### config.mk
export PLATFORM = ihp-sg13g2
export DESIGN_NAME = xdisplay_scan
export DESIGN_NICKNAME = d
export VERILOG_FILES = /design/src/rtl/xdisplay_scan.sv
export SDC_FILE = /design/constraint.sdc
export NUM_CORES = 1
export LEC_CHECK = 0
export ABC_AREA = 1
export ABC_CLOCK_PERIOD_IN_PS = 1080
export BUFFER_PORTS_ARGS = -buffer_cell sg13g2_buf_2
export CAP_MARGIN = 20
export CORE_MARGIN = 22
export CORE_UTILIZATION = 35
export CTS_CLUSTER_SIZE = 6
export DETAILED_ROUTE_END_ITERATION = 8
export HOLD_SLACK_MARGIN = 0.06
export PLACE_DENSITY = 0.53
export SYNTH_ARGS = -nofsm -noshare
export SYNTH_HDL_FRONTEND = slang
export SYNTH_SLANG_ARGS = --single-unit
### constraint.sdc
create_clock -name clk -period 1.08 [get_ports clk]
set_clock_uncertainty 0.05 [all_clocks]
set_input_delay 0.162 -clock clk [delete_from_list [all_inputs] [get_ports clk]]
set_output_delay 0.162 -clock clk [all_outputs]
set_load 0.03 [all_outputs]
### src/rtl/xdisplay_scan.sv
`default_nettype none
// ============================================================================
// Module      : xdisplay_scan
// Description : Time-multiplexed driver for a multi-digit common-anode
//               7-segment display. Holds one raw segment pattern per digit
//               and walks the anode enables one digit per slot, with a short
//               all-dark gap at the start of every slot to suppress ghosting.
//
// Ports       : clk      in   system clock (single domain)
//               rst      in   synchronous active-high reset
//               sel      in   write strobe, one write per cycle
//               addr     in   [ADDR_W-1:0] digit index being written
//               data_in  in   [7:0] raw pattern {dp,g,f,e,d,c,b,a}, 1 = lit
//               en       in   scan enable; 0 = dark, scan parked at digit 0
//               out      out  [N_DIGITS+8-1:0] registered {anodes, segs}
//
// Revision    : 1.0 - initial release
// ============================================================================
module xdisplay_scan #(
    parameter int N_DIGITS      = 4,
    parameter int ADDR_W        = 2,
    parameter int SLOT_CYCLES   = 50000,
    parameter int BLANK_CYCLES  = 500,
    parameter int ANODE_ACT_LOW = 1,
    parameter int SEG_ACT_LOW   = 1
) (
    input  logic                  clk,
    input  logic                  rst,
    input  logic                  sel,
    input  logic [ADDR_W-1:0]     addr,
    input  logic [7:0]            data_in,
    input  logic                  en,
    output logic [N_DIGITS+7:0]   out
);

    // ------------------------------------------------------------------------
    // Constants
    // ------------------------------------------------------------------------
    localparam int CNT_W = $clog2(SLOT_CYCLES);

    localparam logic [CNT_W-1:0]    c_cnt_last  = CNT_W'(SLOT_CYCLES - 1);
    localparam logic [N_DIGITS-1:0] c_anode_off = (ANODE_ACT_LOW != 0) ?
                                                  {N_DIGITS{1'b1}} : {N_DIGITS{1'b0}};
    localparam logic [7:0]          c_seg_off   = (SEG_ACT_LOW != 0) ? 8'hFF : 8'h00;
    localparam logic [N_DIGITS+7:0] c_out_off   = {c_anode_off, c_seg_off};

    // ------------------------------------------------------------------------
    // Elaboration-time parameter sanity checks
    // ------------------------------------------------------------------------
    generate
        if ((N_DIGITS < 2) || (N_DIGITS > 8) ||
            ((N_DIGITS & (N_DIGITS - 1)) != 0) ||
            ((1 << ADDR_W) != N_DIGITS)) begin : g_bad_digits
            $error("xdisplay_scan: N_DIGITS must be a power of two in 2..8 and equal 2**ADDR_W");
        end
        if (SLOT_CYCLES < 2) begin : g_bad_slot
            $error("xdisplay_scan: SLOT_CYCLES must be at least 2");
        end
        if ((BLANK_CYCLES < 0) || (BLANK_CYCLES >= SLOT_CYCLES)) begin : g_bad_blank
            $error("xdisplay_scan: BLANK_CYCLES must lie in 0..SLOT_CYCLES-1");
        end
    endgenerate

    // ------------------------------------------------------------------------
    // State
    // ------------------------------------------------------------------------
    logic [7:0]          r_digit [N_DIGITS];
    logic [CNT_W-1:0]    r_cnt;
    logic [ADDR_W-1:0]   r_idx;
    logic [N_DIGITS+7:0] r_out;

    // ------------------------------------------------------------------------
    // Combinational helpers
    // ------------------------------------------------------------------------
    logic                w_slot_end;
    logic                w_in_blank;
    logic                w_hit_idx;
    logic [7:0]          w_seg_raw;
    logic [N_DIGITS-1:0] w_anode_onehot;
    logic [N_DIGITS+7:0] w_show;

    assign w_slot_end = (r_cnt == c_cnt_last);

    // With no blanking gap the comparison would be against zero and is
    // always false, so it is removed structurally rather than left to the
    // optimiser.
    generate
        if (BLANK_CYCLES > 0) begin : g_blank
            assign w_in_blank = (r_cnt < CNT_W'(BLANK_CYCLES));
        end else begin : g_no_blank
            assign w_in_blank = 1'b0;
        end
    endgenerate

    // A write aimed at the digit currently being shown is forwarded straight
    // to the output so the display never shows the stale pattern for a cycle.
    assign w_hit_idx = sel && (addr == r_idx);
    assign w_seg_raw = w_hit_idx ? data_in : r_digit[r_idx];

    // One-hot by construction: at most one anode can ever be driven active.
    assign w_anode_onehot = N_DIGITS'(1) << r_idx;

    assign w_show = {w_anode_onehot ^ c_anode_off, w_seg_raw ^ c_seg_off};

    // ------------------------------------------------------------------------
    // Sequential logic
    // ------------------------------------------------------------------------
    always_ff @(posedge clk) begin
        if (rst) begin
            for (int i = 0; i < N_DIGITS; i++) begin
                r_digit[i] <= 8'h00;
            end
            r_cnt <= '0;
            r_idx <= '0;
            r_out <= c_out_off;
        end else begin
            // Pattern writes are independent of the scan state.
            if (sel) begin
                r_digit[addr] <= data_in;
            end

            if (!en) begin
                // Parked: dark output, next enable starts a fresh digit-0 slot
                // including its full blanking phase.
                r_cnt <= '0;
                r_idx <= '0;
                r_out <= c_out_off;
            end else begin
                if (w_slot_end) begin
                    r_cnt <= '0;
                    // N_DIGITS == 2**ADDR_W, so natural overflow is the wrap.
                    r_idx <= r_idx + ADDR_W'(1);
                end else begin
                    r_cnt <= r_cnt + CNT_W'(1);
                end

                // Output reflects the pre-edge position, one cycle behind
                // the counter.
                r_out <= w_in_blank ? c_out_off : w_show;
            end
        end
    end

    assign out = r_out;

endmodule
`default_nettype wire
==> metrics, run 1 <==
status=finished with violations; failing checks=fanout limit, setup timing; Slowest cell on crit path=dfrbpq_2; Final Cell Area=7130 um2; sequential area share after synthesis=59.4%; flip-flop and latch area=3140 um2; critical path launch point type=flop; Tapcells=0; H-tree depth=4; reg-to-reg critical path startpoint=r_cnt[0]; Min-Delay Endpoint=r_digit[1][4]; Max Cap Violations=0; part of the power in registers=62.4%; DRT iter0 DRCs=83; area delta synth->final=34.9%; VDD IR-drop max=12.8 mV; R2R Setup Slk=-120 ps; die width=167 um; sw frac=14.8%; PortBufs=25; crit path cell chain=nand2_2, nor3_2, nand4_1, nor3_2, buf_1, nand4_1, nand2_1, nor2b_2; Place WS=-93.6 ps; gr busiest metal=Metal2; Slew @ Worst Pin=387 ps; row cnt=32; Max-slew headroom=84.6%; Clk pwr share=34.1%; grt Metal2 use=12.9%; post-route setup slack=-118 ps; Root Buffer=buf_4; Tcrit/Tclk final=111%; Final ANT Viol Nets=0; initial core utilization=35.7%; core area=14,800 um2; # IOs=26; final setup fails=20; TritonCTS buffer count=17; max frequency=0.835 GHz; P_sw=0.762 mW; final core area utilization=48.1%; Synth warnings=1; die area=27,800 um2; Worst Path Max Fanout=5; DRT Wirelength=9720 um; final setup TNS=-802 ps; cell-internal power=4.37 mW; Filler Cells Inserted=905; DR vias=2,476; gpl congestion=0.480; Synth cell types=23; Clock Latency Late Sink=330 ps; area occupied by multi-input gates=2020 um2; initial antenna violation count=0; Worst Reg2Reg Path Length in Cells=8; WHS Path Cells=3; CTS tree=done; hold_ws=70.7 ps; DP HPWL=7080 um; Die Y=167 um; reg2reg end=r_cnt[15]; GRT Total Usage=5.04%; average cell area after synthesis=16.2 um2; # clock sinks=64; Post-Layout Cell Count=497; mapped cell area=5280 um2; drt first pass iters=4; #FFs+latches synth=64; first-pass GRT wire length=15,800 um; DRC Markers=0; Overflow after GRT=0; Via density=4.98; Worst EP arrival=1360 ps; RSZ-0062 raised after global routing=true; Tightest Hold Check Type=input port to flop; Mapped Cells=327; Pleak=511 nW; Critical Path End Type=flop; CP peak stage delay=190 ps; final net count=513; layout cell share with drive strength beyond 1=20.9%; kind of critical path=flop to flop; Gate power share=3.4%; GR Layer Usage Metal3=7.79%; average wire per standard cell=19.5 um; ANT cells=0; Power Total=5.13 mW; cell count after placement=461; vias in the first global route=2,608; Pins Over Slew Limit=0; fin crit period=1200 ps; pwr dens=720 nW/um2; Critical Path RT=1250 ps; max-fanout violation count=1; Hold Fails Final Rpt=0; GR Layer Usage Metal4=0.0647%; largest net degree at the start of global routing=17; hold path start=data_in[4]; DP Area=6350 um2; Max clock buf depth=2; Clock transition at path regs=30 ps
## flip-flops by register name, indices dropped and copies added (netlist names), named ones only
signal,cells
r_cnt,16
out,12
r_idx,2
r_digit,32
## synth_stat cells, drive strengths merged
cell	number	area (um2)
a21oi	20	181
and2	3	27.2
buf	7	67.1
dfrbpq	64	3140
inv	40	220
nand2	43	316
nand2b	17	160
nand3	15	136
nand4	3	32.7
nor2	36	261
nor2b	4	39.9
nor3	19	187
nor4	2	21.8
o21ai	51	463
or3	1	12.7
tiehi	1	7.26
xnor2	1	14.5
## worst max-delay path: cells and delay by family, from the launching register on
family | cells | cell delay [ps]
buffers and inverters | 1 | 110
DFF | 1 | 190
and+or+nand+nor | 7 | 740
## cells in the final DEF (no fill, tap or decap), types with 3 or more instances in the layout
cell	n
nor2_1	29
nand2b_1	16
buf_8	19
nand2_2	4
nor2_2	7
inv_2	4
nand4_1	3
dfrbpq_1	62
buf_2	40
dlygate4sd3_1	4
buf_1	47
nand3_1	15
a21oi_1	19
nor3_1	3
inv_1	35
nor2b_2	3
tiehi	64
buf_4	4
nand2_1	39
o21ai_1	51
nor3_2	16
## final cells by class
cell class	instances	area share (%)
Tie cell	64	6.52
Multi-Input combinational cell	215	28.3
Clock buffer	17	5.50
Sequential cell	64	44.1
Inverter	40	3.23
Timing Repair Buffer	97	12.4
## worst max path at each step
stage,slack [ps],from,to,cells after the start
finish,-120,r_cnt[0],r_cnt[15],8
global route,-210,r_cnt[0],r_cnt[15],7
CTS,-60,r_cnt[1],r_cnt[7],10
detailed placement,-90,r_cnt[1],r_cnt[15],7
global placement,-40,r_cnt[1],r_cnt[15],7
floorplan,-40,r_cnt[7],r_cnt[15],7
## metal layers
layer,share of wire (%),wire (um),vias to the layer above
Metal5,0.11,11,-
Metal1,-,-,1403
Metal4,1.3,127,3
Metal2,57,5530,1046
Metal3,42,4050,24
## timing repair
item | in CTS | in global routing
resized for setup | 13 | 31
setup endpoints to repair | 21 | 32
hold buffers | 4 | 0
setup buffers | 31 | 3
pin swaps | 10 | 9
cloned | 0 | 0
endpoints found under the hold margin | 9 | 0
## power groups by stage
stage,registers (mW),logic (mW),clock network [mW]
2_1_floorplan,3.23,0.0964,0
3_3_place_gp,3.23,0.153,0
3_5_place_dp,3.23,0.154,0
4_1_cts,3.20,0.168,1.80
5_1_grt,3.20,0.201,1.90
6_report,3.20,0.177,1.75
## cells by family after synthesis
kind of cell / after synthesis / share of synthesized area [%]
xor+xnor: 1 / 0.275
flops: 64 / 59.4
other cells: 1 / 0.137
simple gates: 143 / 22.6
buf+inv: 47 / 5.43
compound gates: 71 / 12.2
Note: power is estimated with default switching activity, not from simulation.
==> inputs of run 2 (changes only) <==
- BUFFER_PORTS_ARGS: -buffer_cell sg13g2_buf_2 -> default
- DONT_BUFFER_PORTS: default -> 1
- GPL_TIMING_DRIVEN: default -> 0
- PLACE_DENSITY: 0.53 -> 0.51
==> run 2 against run 1 <==
- the run still ends with fanout limit, setup timing unresolved
- sequential share of layout area grew 2.2 points
- global-route usage is 0.16 points lower
- die area stayed put
- hold slack improved by 6.1 ps
- clock power about the same
- register-to-register slack gained 20 ps
- core utilization fell by 2.2 points
- power fell by 0.22%
- flip-flop and latch count unchanged
- sequential power about the same
- fmax up 1.3%
- clock-buffer cell count stayed put
- largest power group unchanged
==> metrics, run 2 (synthesized netlist as in run 1, its figures left out) <==
TritonCTS buffer count=17 (unchanged); die area=27,800 um2 (unchanged); average wire per standard cell=21.3 um (was 19.5 um); Slowest cell on crit path=dfrbpq_2 (unchanged); DRC Markers=0 (unchanged); Die Y=167 um (unchanged); Tapcells=0 (unchanged); Largest register FFs=32 (unchanged); initial core utilization=35.7% (unchanged); Max Cap Violations=0 (unchanged); Critical Path End Type=flop (unchanged); CP peak stage delay=190 ps (about the same); max-fanout violation count=1 (unchanged); Pins Over Slew Limit=0 (unchanged); Worst EP arrival=1340 ps (was 1360 ps); Max clock buf depth=2 (unchanged); Metal4 WL=79 um (was 127 um); DP HPWL=6840 um (was 7080 um); GR Layer Usage Metal4=0% (was 0.0647%); GR Layer Usage Metal3=7.24% (was 7.79%); CP delay by family, top=simple AND/OR/NAND/NOR gates (unchanged); critical path launch point type=flop (unchanged); flip-flop and latch area=3150 um2 (was 3140 um2); Root Buffer=buf_4 (unchanged); die width=167 um (unchanged); Critical Path RT=1240 ps (was 1250 ps); failing checks=fanout limit, setup timing (unchanged); final setup fails=26 (was 20); status=finished with violations (unchanged); hold_ws=76.8 ps (was 70.7 ps); area occupied by multi-input gates=1960 um2 (was 2020 um2); post-route setup slack=-102 ps (was -118 ps); DRT iter0 DRCs=134 (was 83); H-tree depth=4 (unchanged); DR vias=2,346 (was 2,476); area delta synth->final=28.8% (was 34.9%); Via density=5.26 (was 4.98); CP Launch Point=r_cnt[3] (was r_cnt[0]); Worst Path Max Fanout=5 (unchanged); # IOs=26 (unchanged); Hold Fails Final Rpt=0 (unchanged); Final ANT Viol Nets=0 (unchanged); kind of critical path=flop to flop (unchanged); grt Metal2 use=13.0% (was 12.9%); pwr dens=753 nW/um2 (was 720 nW/um2); gr busiest metal=Metal2 (unchanged); Clock Latency Late Sink=330 ps (about the same); row cnt=32 (unchanged); final net count=462 (was 513); fin crit period=1180 ps (was 1200 ps); wire length on Metal2=5490 um (was 5530 um); reg-to-reg critical path startpoint=r_cnt[3] (was r_cnt[0]); hold path start=addr[1] (was data_in[4]); most frequent cells in the layout=tiehi (64), dfrbpq_1 (56), o21ai_1 (51) (was tiehi (64), dfrbpq_1 (62), o21ai_1 (51)); Overflow after GRT=0 (unchanged); RSZ-0062 raised after global routing=true (unchanged); Clock transition at path regs=30 ps (about the same); ANT cells=0 (unchanged); Top reg by flops=r_digit (unchanged); worst path bufs/invs=2 (was 1); VDD IR-drop max=11.0 mV (was 12.8 mV); Pleak=531 nW (was 511 nW); layout cell share with drive strength beyond 1=15.9% (was 20.9%); GRT Total Usage=4.88% (was 5.04%); final core area utilization=46.0% (was 48.1%); initial antenna violation count=0 (unchanged); PortBufs=0 (was 25); Power Total=5.12 mW (was 5.13 mW); drt first pass iters=4 (unchanged); core area=14,800 um2 (unchanged); critical path's most frequent cell=nor3_2; # clock sinks=64 (unchanged); vias in the first global route=2,383 (was 2,608); Max-slew headroom=84.1% (was 84.6%); Tightest Hold Check Type=input port to flop (unchanged); crit path cell chain=inv_1, nor3_2, buf_2, nand4_1, nor3_2, nand3_1, nand2b_2, nor2b_2 (was nand2_2, nor3_2, nand4_1, nor3_2, buf_1, nand4_1, nand2_1, nor2b_2); Slew @ Worst Pin=398 ps (was 387 ps); gpl congestion=0.485 (was 0.480); first-pass GRT wire length=15,000 um (was 15,800 um); Tcrit/Tclk final=109% (was 111%); CTS tree=done (unchanged); largest net degree at the start of global routing=17 (unchanged); DRT Wirelength=9490 um (was 9720 um); final setup TNS=-927 ps (was -802 ps); commonest non-fill, non-tap cell in the layout=tiehi (unchanged); max frequency=0.846 GHz (was 0.835 GHz); Metal3 wire length=3930 um (was 4050 um); Filler Cells Inserted=905 (unchanged)
-- run 2: cell types whose count changed in the layout (fill, tap and decap cells not counted), sizes merged --
cell	change
dlygate4sd3	+6
buf	-57
-- run 2: what timing repair did --
item | CTS | global route
endpoints found under the hold margin | 39 | 1
endpoints found under the setup margin | 29 | 31
pin swaps | 10 | 8
setup buffers | 16 | 10
gates resized for setup | 51 | 10
hold buffers | 9 | 1
-- run 2: path summary, 6_finish.rpt --
kind                    to  slack, ps  cells past startpoint
max              r_cnt[15]       -100                      8
min                 out[1]         80                      4
max reg2reg      r_cnt[15]       -100                      8
min reg2reg  r_digit[1][0]        240                      2
-- run 2: layer usage --
metal	part of all wire, %	vias up
Metal4	0.83	0
Metal2	58	1011
Metal1	-	1302
Metal3	41	33
Metal5	0	-
-- run 2: cell type report --
cell class	count	area share, %
Clock buffer	17	5.76
Sequential cell	64	46.3
Timing Repair Buffer	41	7.76
Multi-Input combinational cell	215	28.8
Buffer	5	1.04
Inverter	40	3.52
Tie cell	64	6.83
-- run 2: worst min-delay path, cell delays in order --
cell,delay (ps)
xnor2_1,60
nand2_2,60
nor2_1,40
o21ai_1,90
-- run 2: power by group --
part | switching [mW] | total [mW] | internal (mW)
Sequential | 0.0115 | 3.21 | 3.19
Combinational | 0.108 | 0.170 | 0.0614
Clock | 0.632 | 1.75 | 1.11
Total | 0.752 | 5.12 | 4.37
-- run 2: through the flow --
step / std cells / setup slack [ps] / instance area (um2)
after floorplan: 390 / -44.8 / 5750
after global placement: 390 / -246 / 5750
after detailed placement: 397 / -441 / 5800
after CTS: 437 / -147 / 6690
after global routing: 446 / -245 / 6800
final: 446 / -102 / 6800
